[src/rtl/mem_access_pkg.sv]
// Shared types and constants for the load/store sequencer.
// Size encodings, FSM state encoding, RAM byte-enable patterns and
// small size-decoding helpers used by mem_access_unit and load_extender.
package mem_access_pkg;

  typedef enum logic [1:0] {
    SIZE_BYTE    = 2'b00,
    SIZE_HALF    = 2'b01,
    SIZE_WORD    = 2'b10,
    SIZE_ILLEGAL = 2'b11
  } size_t;

  typedef enum logic [1:0] {
    ST_IDLE    = 2'b00,
    ST_ISSUE   = 2'b01,
    ST_CAPTURE = 2'b10,
    ST_RESPOND = 2'b11
  } state_t;

  // The RAM rotates lanes itself, so enables are always right-justified.
  localparam logic [3:0] BE_BYTE = 4'b0001;
  localparam logic [3:0] BE_HALF = 4'b0011;
  localparam logic [3:0] BE_WORD = 4'b1111;

  function automatic logic [3:0] be_for_size(input size_t s);
    case (s)
      SIZE_BYTE: return BE_BYTE;
      SIZE_HALF: return BE_HALF;
      SIZE_WORD: return BE_WORD;
      default:   return 4'b0000;
    endcase
  endfunction

  // Offset of the last byte touched by an access (bytes(size) - 1).
  function automatic logic [1:0] last_offset(input size_t s);
    case (s)
      SIZE_BYTE: return 2'd0;
      SIZE_HALF: return 2'd1;
      default:   return 2'd3;
    endcase
  endfunction

endpackage

[src/rtl/mem_access_unit_load_extender.sv]
// load_extender: combinational sign/zero extension of raw RAM read data.
// Byte loads extend from bit 7, half loads from bit 15, words pass through.
module load_extender
  import mem_access_pkg::*;
(
  input  logic [1:0]  size,
  input  logic        is_unsigned,
  input  logic [31:0] raw,
  output logic [31:0] ext
);

  logic signed [7:0]  raw_b;
  logic signed [15:0] raw_h;

  assign raw_b = signed'(raw[7:0]);
  assign raw_h = signed'(raw[15:0]);

  // Select the extension according to access size and signedness
  always_comb begin
    ext = raw;
    case (size_t'(size))
      SIZE_BYTE: ext = is_unsigned ? {24'h000000, raw[7:0]}  : {{24{raw_b[7]}}, raw_b};
      SIZE_HALF: ext = is_unsigned ? {16'h0000,   raw[15:0]} : {{16{raw_h[15]}}, raw_h};
      default:   ext = raw;
    endcase
  end

endmodule

[src/rtl/mem_access_unit.sv]
// mem_access_unit: one-at-a-time load/store sequencer in front of the
// 32-bit byte-addressable data RAM (one-cycle synchronous read latency).
// Optional build macro MEM_RANGE_CHECK_EN: rejects accesses whose last
// byte lies beyond ADDR_LIMIT; without it only size 2'b11 is an error.
module mem_access_unit
  import mem_access_pkg::*;
#(
  parameter int          ADDR_W     = 18,
  parameter int unsigned ADDR_LIMIT = 2**18 - 1
) (
  input  logic              clock,
  input  logic              reset_n,
  input  logic              req_valid,
  output logic              req_ready,
  input  logic              req_write,
  input  logic [1:0]        req_size,
  input  logic              req_unsigned,
  input  logic [ADDR_W-1:0] req_address,
  input  logic [31:0]       req_wdata,
  output logic              resp_valid,
  input  logic              resp_ready,
  output logic [31:0]       resp_rdata,
  output logic              resp_error,
  output logic [ADDR_W-1:0] ram_address,
  output logic [31:0]       ram_data_in,
  output logic [3:0]        ram_byte_enablers,
  output logic              ram_write_enable,
  input  logic [31:0]       ram_data_out
);

  // Catch a limit that cannot be expressed on the address bus
  if (ADDR_LIMIT > (2**ADDR_W) - 1) begin : g_limit_check
    $error("ADDR_LIMIT exceeds the ADDR_W address space");
  end

  state_t              state;
  logic                req_write_q;
  size_t               req_size_q;
  logic                req_unsigned_q;
  logic [ADDR_W-1:0]   req_addr_q;
  logic [31:0]         req_wdata_q;
  logic [31:0]         rdata_q;
  logic                error_q;
  logic [31:0]         ext_data;
  logic                illegal;
  logic                accept_err;

  assign illegal = (size_t'(req_size) == SIZE_ILLEGAL);

`ifdef MEM_RANGE_CHECK_EN
  localparam logic [ADDR_W:0] LIMIT = ADDR_LIMIT[ADDR_W:0];
  logic [ADDR_W:0] last_byte;

  // One extra bit so an access running past the top of memory is visible
  assign last_byte  = {1'b0, req_address}
                    + {{(ADDR_W-1){1'b0}}, last_offset(size_t'(req_size))};
  assign accept_err = illegal | (last_byte > LIMIT);
`else
  assign accept_err = illegal;
`endif

  load_extender u_ext (
    .size        (req_size_q),
    .is_unsigned (req_unsigned_q),
    .raw         (ram_data_out),
    .ext         (ext_data)
  );

  // Sequencer state, latched request and registered response
  always_ff @(posedge clock) begin
    if (!reset_n) begin
      state          <= ST_IDLE;
      req_write_q    <= 1'b0;
      req_size_q     <= SIZE_BYTE;
      req_unsigned_q <= 1'b0;
      req_addr_q     <= '0;
      req_wdata_q    <= '0;
      rdata_q        <= '0;
      error_q        <= 1'b0;
    end else begin
      case (state)
        ST_IDLE: begin
          if (req_valid) begin
            rdata_q <= '0;
            error_q <= accept_err;
            if (accept_err) begin
              // Rejected requests never touch the RAM port registers.
              state <= ST_RESPOND;
            end else begin
              req_write_q    <= req_write;
              req_size_q     <= size_t'(req_size);
              req_unsigned_q <= req_unsigned;
              req_addr_q     <= req_address;
              req_wdata_q    <= req_wdata;
              state          <= ST_ISSUE;
            end
          end
        end
        ST_ISSUE:   state <= req_write_q ? ST_RESPOND : ST_CAPTURE;
        ST_CAPTURE: begin
          rdata_q <= ext_data;
          state   <= ST_RESPOND;
        end
        ST_RESPOND: if (resp_ready) state <= ST_IDLE;
        default:    state <= ST_IDLE;
      endcase
    end
  end

  assign req_ready   = (state == ST_IDLE);
  assign resp_valid  = (state == ST_RESPOND);
  assign resp_rdata  = rdata_q;
  assign resp_error  = error_q;
  assign ram_address = req_addr_q;
  assign ram_data_in = req_wdata_q;

  // RAM strobes: enables during ISSUE/CAPTURE, write only in ISSUE and never while reset is low
  always_comb begin
    ram_byte_enablers = 4'b0000;
    ram_write_enable  = 1'b0;
    if (state == ST_ISSUE || state == ST_CAPTURE) begin
      ram_byte_enablers = be_for_size(req_size_q);
    end
    if (state == ST_ISSUE) begin
      ram_write_enable = req_write_q & reset_n;
    end
  end

endmodule

[config.mk]
export PLATFORM = ihp-sg13g2
export DESIGN_NAME = mem_access_unit
export DESIGN_NICKNAME = d
export VERILOG_FILES = /design/src/rtl/mem_access_pkg.sv /design/src/rtl/mem_access_unit_load_extender.sv /design/src/rtl/mem_access_unit.sv
export SDC_FILE = /design/constraint.sdc
export NUM_CORES = 1
export LEC_CHECK = 0
export BUFFER_PORTS_ARGS = -buffer_cell sg13g2_buf_1
export CORE_MARGIN = 20
export CORE_UTILIZATION = 35
export CTS_CLUSTER_DIAMETER = 40
export DETAILED_ROUTE_END_ITERATION = 7
export GPL_TIMING_DRIVEN = 1
export PLACE_DENSITY = 0.72
export RECOVER_POWER = 50
export SYNTH_ARGS = -nofsm -noshare
export SYNTH_HDL_FRONTEND = slang
export SYNTH_SLANG_ARGS = --single-unit
[constraint.sdc]
create_clock -name clock -period 1.4 [get_ports clock]
set_clock_uncertainty 0.15 [all_clocks]
set_input_delay 0.42 -clock clock [delete_from_list [all_inputs] [get_ports clock]]
set_output_delay 0.42 -clock clock [all_outputs]
set_load 0.01 [all_outputs]
Word-level counts from Yosys, hierarchy flattened. Cells that the tools add are included.

Reduce and logical (&&, ||, !) cells: 8. Eq/ne operators: 8. Muxes and demuxes: 13. Bitwise gates (word level): 2.

Operators by type and width (count): $pmux W32 S2 (2); $mux W32 (3); $pmux W4 S3 (1); $eq A2 B2 Y1 const B (4); $pmux W2 S4 (1); $mux W2 (3); $reduce_and A2 Y1 (3); $eq A2 B1 Y1 const B (2); $logic_not A2 Y1 (2); $mux W4 (1); $reduce_and A3 Y1 (1); $mux W1 (2); $ne A2 B1 Y1 const B (1); $ne A2 B2 Y1 const B (1); $reduce_bool A2 Y1 (1); $and A1 B1 Y1 (1); $logic_or A1 B1 Y1 (1); $not A1 Y1 (1).

Register bits after elaboration: 89. Word-level logic and storage cells: 39.

Depth between registers and ports, before layout. Gate-level depths: netlist of the first run.

Depth in word-level cells: 4. Depth in mapped cells: 8. Gate-level depth less buffers: 4.

Modules after synthesis. Synthesis of the first run repeated with hierarchy kept, for this count alone.

Cells, all modules: 464. Area, all modules: 8498.6 µm².

Modules (own cells, without submodules): mem_access_unit (cells each 408, sequential area each 4360.0 µm², times used 1, area each 7825.5 µm²); load_extender (cells each 56, sequential area each 0.0 µm², times used 1, area each 673.1 µm²).

Least setup slack after synthesis of the first run. No wires, ideal clock.

Path kind: in2out. Start: in reset_n. End: out ram_write_enable. Data required time: 0.830 ns. Setup slack: -0.036 ns. Cell stages on the path: 3. Path buffers: 2. Arrival time: 0.866 ns. Path through: buf_2 -> buf_1 -> and4_1.

Word-level cells in the longest chain between the ends: 2.

Ends and longest elaborated chain: from (decl) (line mem_access_unit.sv:12) `input logic reset_n,`; $and A1 B1 Y1 (line mem_access_unit.sv:125) `ram_write_enable = req_write_q & reset_n;`; $mux W1 (line mem_access_unit.sv:124) `if (state == ST_ISSUE) begin`; to (decl) (line mem_access_unit.sv:27) `output logic ram_write_enable,`.

No other way between the ends.

Worst setup path in the final report of the first run.
Start: reg state[0]. End: out ram_byte_enablers[1].

Word-level cells in the longest chain between the ends: 3.

Ends and longest elaborated chain: from (decl) (line mem_access_unit.sv:36) `state_t state;`; from (signal assigned) (line mem_access_unit.sv:99) `ST_ISSUE: state <= req_write_q ? ST_RESPOND : ST_CAPTURE;`; $eq A2 B1 Y1 / $eq A2 B2 Y1 (equally long branches) (line mem_access_unit.sv:121) `if (state == ST_ISSUE || state == ST_CAPTURE) begin`; $logic_or A1 B1 Y1 * (line mem_access_unit.sv:121); $mux W4 * (line mem_access_unit.sv:121); to (decl) (line mem_access_unit.sv:26) `output logic [3:0] ram_byte_enablers,`.

Every way passes the cells marked *; elsewhere a longest branch is shown, timed or not.

==> impl_metrics.toml, run 1 <==
[status]
status = "finished with violations"
violations = "max-fanout violations, negative setup slack"

[setup_path]
start_kind = "flop"
worstPathRequired_ps = 830
cp_max_fo = 3
path_class = "flop to output port"
critPathCaptureType = "output port"
cp.arrival_ps = 880
slowest_stage = "dfrbpq_2"
path_cells = "xnor2_1 > a21oi_2 > and2_1 > buf_2"
crit_path_max_incr_delay_ps = 190

[sta]
report.final.slew_viol_count = 0
fmax_ghz = 0.687
slew_headroom = 0.900
fin_crit_sh = 1.04
rsz0062_at_grt = "yes"
worstMarginPinSlew_ps = 250
setup_ws_ps = -54.6
setup_viol = 7
drv_fanout = 1
period_needed_ps = 1450
finalSetupTns_ps = -166
finalHoldViolCount = 0

[die]
die_w_um = 183
row_count = 37
fp.dieH_um = 183
initial_core_util = 0.359
pin_count = 180
dieArea_um2 = 33500
core_um2 = 19900
taps = 0

[logic_synthesis]
post-synth-top-count-cell = "dfrbpq_1"
yosys_warnings = 1
synth_compound_area_frac = 0.114
synth_area_per_cell_um2 = 17.4
synth_seq_area_share = 0.609
ys_ff_latch = 89
synth_largest_area_cell = "dfrbpq_1"
synth_common_cells = "dfrbpq_1, nand3_1, nand2_1"
synthFlopType = "dfrbpq_1"
synth.distinct_cells = 27
syn_area_um2 = 7160
netlist_instances = 411
synth_top_area_share = 0.609
synthMuxAreaShare = 0
synth_xor_area_frac = 0.00203
synthSimpleGateAreaFrac = 0.223
synth_comb_area_leader = "simple AND/OR/NAND/NOR gates"
synth_area_leaders = "dfrbpq_1, nand3_1, nand2_1"

[placement]
portBuffers = 179
dpl_cell_area_um2 = 9350
place_hpwl_mm = 14.6
place.gp.congestion = 0.576

[job]
drv_cap = 0

[final_layout]
fin_util = 0.515
diodes = 0
regArea_um2 = 4360
drive_above_1_share = 0.0883
stdcell_area_um2 = 10300
n_fill_cell = 1136
area_delta_synth_final_pct = 43.5
multi_input_area_um2 = 2440
nNetsFinal = 821

[detailed_routing]
viasPerCell = 4.98
routedWlPerCell_um = 23.7
dr_total_vias = 3667
wl_mm = 17.4
first_iter_violations = 154
final_antenna_net_count = 0
drt_first_pass_iters = 4
drc = 0

[pwr]
p_int_w = 0.00565
p_sw_w = 0.00122
p_comb_frac = 0.093
switching_share = 0.177
p_leak_nw = 665
clockPowerShare = 0.365
power_density_nw_per_um2 = 668
pwr-share-seq = 0.542
vdd_ir_drop_max_mv = 23.5

[clocking]
clockRootBuffer = "buf_8"
hold_buffers = 0
numClockSinks = 89
clockBufferDepth = 2
h-tree-depth = 4
cts_buffers = 17
cts_tree = "built"
insertion_delay_ps = 290
clk_pin_slew_ps = 30

[worst_hold_path]
hold_path.class = "flop to flop"

[grt]
grt_first_pass_wirelength_mm = 26.4
grt_max_degree = 17
grt_pass1_vias = 3836
antenna_found_initial = 0
gr-total-overflow = 0
grtUsageTotal = 0.0694
==> worst paths after layout <==
path | startpoint | endpoint | slack (ps) | cells past startpoint
max reg2reg | state[1] | resp_rdata[27] | 40 | 8
max | state[0] | ram_byte_enablers[1] | -50 | 4
min reg2reg | ram_data_in[18] | ram_data_in[18] | 130 | 2
min | ram_data_in[18] | ram_data_in[18] | 130 | 2
==> sequential cells by signal, indices dropped and copies added, names as in the netlist <==
signal          flops
ram_data_in        32
req_size_q          2
req_unsigned_q      1
ram_address        18
state               2
resp_rdata         32
resp_error          1
req_write_q         1
==> cell type report <==
| class | instances | area share |
|---|---|---|
| tie cells | 89 | 0.0629 |
| flip-flops and latches | 89 | 0.425 |
| clock buffers | 17 | 0.0729 |
| repair buffers | 249 | 0.195 |
| multi-input cells | 280 | 0.237 |
| inverters | 5 | 0.00336 |
| clock inverters | 7 | 0.00371 |
==> metal layers <==
| layer | global-route usage | wire length, um | up-vias |
|---|---|---|---|
| Metal2 | 0.175 | 9690 | 1592 |
| Metal5 | 0 | 8 | - |
| Metal3 | 0.110 | 7590 | 38 |
| Metal1 | - | - | 2035 |
| Metal4 | 0 | 150 | 2 |
==> critical path, delay by kind of cell, from the launching register on <==
family	cells	cell delay (ps)
AOI/OAI and AO/OA	1	90
and+or+nand+nor	1	100
xor gates and xnor gates	1	130
buffers and inverters	1	90
DFF	1	190
==> timing repair <==
| item | in CTS | in global routing |
|---|---|---|
| endpoints found under the hold margin | 0 | 0 |
| gates resized for setup | 13 | 7 |
| setup buffers | 4 | 4 |
| pin swaps | 3 | 6 |
| endpoints found under the setup margin | 6 | 11 |
==> through the flow <==
stage | hold WS (ps) | setup WS (ps) | cells | total power (W)
3_5_place_dp | 130 | -57.9 | 704 | 0.00436
4_1_cts | 113 | -77.3 | 732 | 0.00691
2_1_floorplan | 117 | 13.3 | 499 | 0.00406
5_1_grt | 129 | -119 | 736 | 0.00711
3_3_place_gp | 121 | 4.87 | 704 | 0.00433
6_report | 135 | -54.6 | 736 | 0.00687
==> logic make-up after synthesis <==
group                  Yosys count
other                            1
XOR/XNOR                         1
AND/OR/NAND/NOR                192
buffers and inverters           41
flip-flops                      89
AO/OA/AOI/OAI                   87
==> placed cells by master, fill, tap and decap left out, types with 2 or more instances in the layout <==
master    synthesis  layout
buf_1            22     212
tiehi             1      89
dfrbpq_1         89      87
nand3_1          86      86
nand2_1          82      82
o21ai_1          63      63
buf_2             9      23
buf_16            0      16
a21oi_1          14      13
inv_1             5      10
nor2_1           10       9
a22oi_1           8       8
buf_4             2       8
buf_8             3       7
or2_1             3       3
nor2_2            1       2
a21oi_2           1       2
and2_1            2       2
dfrbpq_2          0       2
==> power by group through the flow <==
| stage | Sequential (W) | Combinational, W | Clock (W) |
|---|---|---|---|
| global route | 0.00374 | 0.000712 | 0.00266 |
| detailed placement | 0.00376 | 0.000595 | 0 |
| floorplan | 0.00378 | 0.000287 | 0 |
| finish | 0.00373 | 0.000636 | 0.00251 |
| global placement | 0.00375 | 0.000581 | 0 |
| CTS | 0.00373 | 0.000617 | 0.00257 |
Note: power is estimated with default switching activity, not from simulation.
==> run 2: changes to the inputs <==
--- a/config.mk
+++ b/config.mk
@@ -5,6 +5,7 @@
 export SDC_FILE = /design/constraint.sdc
 export NUM_CORES = 1
 export LEC_CHECK = 0
+export ABC_AREA = 1
 export BUFFER_PORTS_ARGS = -buffer_cell sg13g2_buf_1
 export CORE_MARGIN = 20
 export CORE_UTILIZATION = 35
==> run 2 against run 1 <==
The flow still finishes with violations (max-fanout violations, negative setup slack). Die area increased by 3.6%. Global-route usage is 0.21 points lower. Sequential power up 2%. Worst setup slack better by 13 ps. Final area is 2.3% higher. Maximum frequency up 0.88%. Synthesized cell count increased by 12%. Clock-buffer cell count unchanged. Cell count increased by 6.3%. Core utilization barely moved. Flip-flop and latch count unchanged. Largest power group unchanged.
==> impl_metrics.toml, run 2 <==
[sta]
slew_headroom = 0.875
fmax_ghz = 0.694
setup_viol = 5
worstMarginPinSlew_ps = 315
report.final.slew_viol_count = 0
rsz0062_at_grt = "yes"
finalHoldViolCount = 0
period_needed_ps = 1440
fin_crit_sh = 1.03
whs_ps = 139
setup_ws_ps = -41.8
drv_fanout = 1

[setup_path]
critPathCaptureType = "output port"
crit_path_max_incr_delay_ps = 200
path_class = "flop to output port"
cp_max_fo = 3
cp-startpoint = "state[0]"
worstPathRequired_ps = 830
start_kind = "flop"
path_cells = "inv_1 > nor4_2 > buf_2"
cp.arrival_ps = 870
slowest_stage = "dfrbpq_2"
reg2reg_from = "state[1]"

[detailed_routing]
routedWlPerCell_um = 22.4
wl_mm = 17.5
drc = 0
viasPerCell = 4.77
dr_total_vias = 3729
final_antenna_net_count = 0
first_iter_violations = 112
drt_first_pass_iters = 4

[logic_synthesis]
synth_area_leaders = "dfrbpq_1, a21oi_1, o21ai_1"
synth_common_cells = "dfrbpq_1, a21oi_1, nand2_1"
netlist_instances = 459
synth_seq_area_share = 0.582
synth.distinct_cells = 21
ys_ff_latch = 89
post-synth-top-count-cell = "dfrbpq_1"
synth_area_per_cell_um2 = 16.3
synth_largest_area_cell = "dfrbpq_1"
synth_top_area_share = 0.582
syn_area_um2 = 7490
yosys_warnings = 1
synthFlopType = "dfrbpq_1"

[grt]
grt_first_pass_wirelength_mm = 26.1
grtUsageTotal = 0.0672
antenna_found_initial = 0
grt_pass1_vias = 3968
gr-total-overflow = 0
grt_max_degree = 17

[clocking]
clk_pin_slew_ps = 30
insertion_delay_ps = 280
cts_tree = "built"
numClockSinks = 89
clockRootBuffer = "buf_8"
h-tree-depth = 4
clockBufferDepth = 2
cts_buffers = 17

[status]
status = "finished with violations"
violations = "max-fanout violations, negative setup slack"

[pwr]
p_leak_nw = 668
vdd_ir_drop_max_mv = 10.6
power_density_nw_per_um2 = 687
pwr-share-seq = 0.529
p_int_w = 0.00584
p_comb_frac = 0.122
p_sw_w = 0.00138
clockPowerShare = 0.349
switching_share = 0.192

[die]
initial_core_util = 0.367
core_um2 = 20400
fp.dieH_um = 186
taps = 0
die_w_um = 186
pin_count = 180
dieArea_um2 = 34700
row_count = 37

[worst_hold_path]
worstHoldStart = "req_address[8]"
hold_path.class = "primary input to flop"

[final_layout]
drive_above_1_share = 0.0793
n_fill_cell = 1225
stdcell_area_um2 = 10500
diodes = 0
area_delta_synth_final_pct = 40.4
nNetsFinal = 867
finalNonFillerCells = 782
final_common_cell = "buf_1"
most-common-layout-cells = "buf_1, tiehi, dfrbpq_1, a21oi_1, inv_1"

[placement]
dpl_cell_area_um2 = 9580
portBuffers = 179
dp_cells = 753
place_hpwl_mm = 14.6
place.gp.congestion = 0.597

[job]
drv_cap = 0
[run 2: cells by family (layout without fill, tap and decap cells)]
family | Yosys count | in the layout | share of synthesized area
xor+xnor | 1 | 1 | 0.00194
flops | 89 | 89 | 0.582
buf+inv | 102 | 337 | 0.110
other cells | 1 | 89 | 0.000969
compound gates | 150 | 150 | 0.184
simple gates | 116 | 116 | 0.122
[run 2: path summary, 6_finish.rpt]
| kind | endpoint | slack, ps | depth (start not counted) |
|---|---|---|---|
| max | ram_write_enable | -40 | 3 |
| min | ram_address[8] | 140 | 3 |
| max reg2reg | resp_rdata[13] | 100 | 8 |
| min reg2reg | resp_rdata[22] | 150 | 2 |
[run 2: per-stage QoR]
stage                     total power [W]  worst slack (ps)  utilization  TNS, ps
after floorplan                   0.00434              14.6            -        0
after global placement            0.00467             -62.0        0.470     -217
after detailed placement          0.00468              -101        0.470    -1230
after CTS                         0.00726             -65.3        0.511     -220
after global routing              0.00751             -95.7        0.515     -438
final                             0.00722             -41.8        0.515     -137
[run 2: power groups by stage]
stage	registers (W)	clock network (W)	logic, W
after global routing	0.00384	0.00268	0.000990
final	0.00382	0.00252	0.000885
after floorplan	0.00388	0	0.000460
after global placement	0.00385	0	0.000817
after detailed placement	0.00386	0	0.000827
after CTS	0.00382	0.00258	0.000852
[run 2: layout make-up]
type / instances / area (um^2) / share of cell area
timing repair buffer: 244 / 2010 / 0.191
inverter: 69 / 377 / 0.0359
multi-input combinational: 267 / 2330 / 0.222
clock inverter: 7 / 38.1 / 0.00362
sequential: 89 / 4370 / 0.415
clock buffer: 17 / 749 / 0.0713
tie: 89 / 646 / 0.0614
[run 2: timing repair]
| action | CTS | global route |
|---|---|---|
| hold endpoints to repair | 0 | 0 |
| setup buffers | 3 | 3 |
| gates cloned | 0 | 0 |
| setup endpoints to repair | 6 | 12 |
| pin swaps | 3 | 3 |
| hold buffers | 0 | 0 |
| gates resized for setup | 12 | 11 |
[run 2: layer usage]
layer / global-route usage / up-vias / wire, um
Metal4: 0.000653 / 0 / 129
Metal3: 0.120 / 26 / 8780
Metal1: - / 2107 / -
Metal5: 0 / - / 0
Metal2: 0.151 / 1596 / 8580
[run 2: worst max-delay path: cells and delay by family (launching register included)]
family | cells | cell delay, ps
and+or+nand+nor | 1 | 190
DFF | 1 | 200
buffers and inverters | 2 | 200
==> run 3: changes to the inputs <==
==> constraint.sdc (replaced) <==
create_clock -name clock -period 1.5 [get_ports clock]
set_clock_uncertainty 0.15 [all_clocks]
set_input_delay 0.45 -clock clock [delete_from_list [all_inputs] [get_ports clock]]
set_output_delay 0.45 -clock clock [all_outputs]
set_load 0.01 [all_outputs]
==> run 3 against run 2 <==
The run ends with max-fanout violations unresolved. Via count decreased by 2.1%. Cell count down 0.51%. Critical path depth unchanged. Power is 7.6% lower. Critical path type unchanged. Critical endpoint is now ram_byte_enablers[1].
==> impl_metrics.toml, run 3 (synthesized netlist as in run 2, its figures left out) <==
[clocking]
clockBufferDepth = 2
numClockSinks = 89
insertion_delay_ps = 290
h-tree-depth = 4
cts_tree = "built"
clk_pin_slew_ps = 30
cts_buffers = 17
clockRootBuffer = "buf_8"

[final_layout]
fin_util = 0.507
final_common_cell = "buf_1"
finalNonFillerCells = 778
multi_input_area_um2 = 2320
diodes = 0
area_delta_synth_final_pct = 38.2
stdcell_area_um2 = 10300
nNetsFinal = 863
drive_above_1_share = 0.0540
n_fill_cell = 1204
most-common-layout-cells = "buf_1, tiehi, dfrbpq_1, a21oi_1, inv_1"
regArea_um2 = 4370

[setup_path]
start_kind = "flop"
cp_max_fo = 4
r2r_setup_slack_ps = 140
reg2reg_from = "state[1]"
worstPathRequired_ps = 900
critPathCaptureType = "output port"
path_class = "flop to output port"
cp.arrival_ps = 860
regToRegEndpoint = "ram_data_in[16]"
reg2regPathDepth = 8
cp-startpoint = "state[1]"

[detailed_routing]
wl_mm = 17.3
routedWlPerCell_um = 22.3
final_antenna_net_count = 0
drt_first_pass_iters = 4
drc = 0
viasPerCell = 4.69
first_iter_violations = 112
dr_total_vias = 3650

[worst_hold_path]
hold_depth = 2
worstHoldStart = "resp_rdata[22]"
holdPathEnd = "resp_rdata[22]"
hold_path.class = "flop to flop"

[job]
drv_cap = 0

[die]
core_um2 = 20400
dieArea_um2 = 34700
initial_core_util = 0.367
taps = 0
die_w_um = 186
fp.dieH_um = 186
pin_count = 180
row_count = 37

[sta]
fin_crit_sh = 0.973
period_needed_ps = 1460
finalHoldViolCount = 0
setup_ws_ps = 40.0
drv_fanout = 1
rsz0062_at_grt = "yes"
slew_headroom = 0.903
fmax_ghz = 0.685
worstMarginPinSlew_ps = 243
setup_viol = 0
report.final.slew_viol_count = 0

[pwr]
p_leak_nw = 682
power_w = 0.00668
vdd_ir_drop_max_mv = 21.0
power_density_nw_per_um2 = 645

[placement]
dp_slack_ps = -34.4
dp_cells = 750
portBuffers = 179
place_hpwl_mm = 14.4
dpl_cell_area_um2 = 9500
place.gp.congestion = 0.603

[grt]
grt_first_pass_wirelength_mm = 25.6
antenna_found_initial = 0
gr-total-overflow = 0
grt_max_degree = 17
grt_pass1_vias = 3832
grtUsageTotal = 0.0665

[status]
violations = "max-fanout violations"
status = "finished with violations"
-- run 3: timing repair --
action	4_1_cts	5_1_grt
hold buffers	0	0
endpoints found under the setup margin	4	5
pin swaps	2	2
setup buffers	4	1
gates resized for setup	8	3
-- run 3: final cells by class --
cell class / instances / area share
clock buffers: 17 / 0.0724
clock inverters: 7 / 0.00368
inverters: 69 / 0.0365
multi-input cells: 267 / 0.224
flip-flops and latches: 89 / 0.422
tie cells: 89 / 0.0624
repair buffers: 240 / 0.179
-- run 3: per-layer routing --
metal	global-route usage	vias up	part of all wire	wire length, um
Metal1	-	2104	-	-
Metal2	0.153	1526	0.51	8750
Metal3	0.117	20	0.49	8500
Metal4	0	0	0.0040	69
Metal5	0	-	0	0
-- run 3: worst max-delay path, stage by stage, from the launching register on --
cell and delay, ps:
dfrbpq_2 190, xnor2_1 140, nor3_1 120, buf_2 120
-- run 3: per-stage QoR --
stage / setup TNS [ps] / hold WS [ps]
4_1_cts: -9.95 / 148
3_5_place_dp: -34.4 / 143
5_1_grt: -90.4 / 148
6_report: 0 / 150
3_3_place_gp: -14.1 / 140
2_1_floorplan: 0 / 159
-- run 3: report_power, final --
part | internal [W] | switching (W)
clock | 0.00161 | 0.000746
combinational | 0.000298 | 0.000458
sequential | 0.00349 | 0.0000756
total | 0.00540 | 0.00128
-- run 3: how the worst max path moves through the flow --
stage,endpoint,slack [ps],depth (start not counted)
5_1_grt,ram_byte_enablers[1],-30,3
3_3_place_gp,ram_write_enable,-10,5
6_report,ram_byte_enablers[1],40,3
2_1_floorplan,ram_write_enable,60,3
4_1_cts,ram_byte_enablers[2],-5,3
3_5_place_dp,ram_write_enable,-30,5
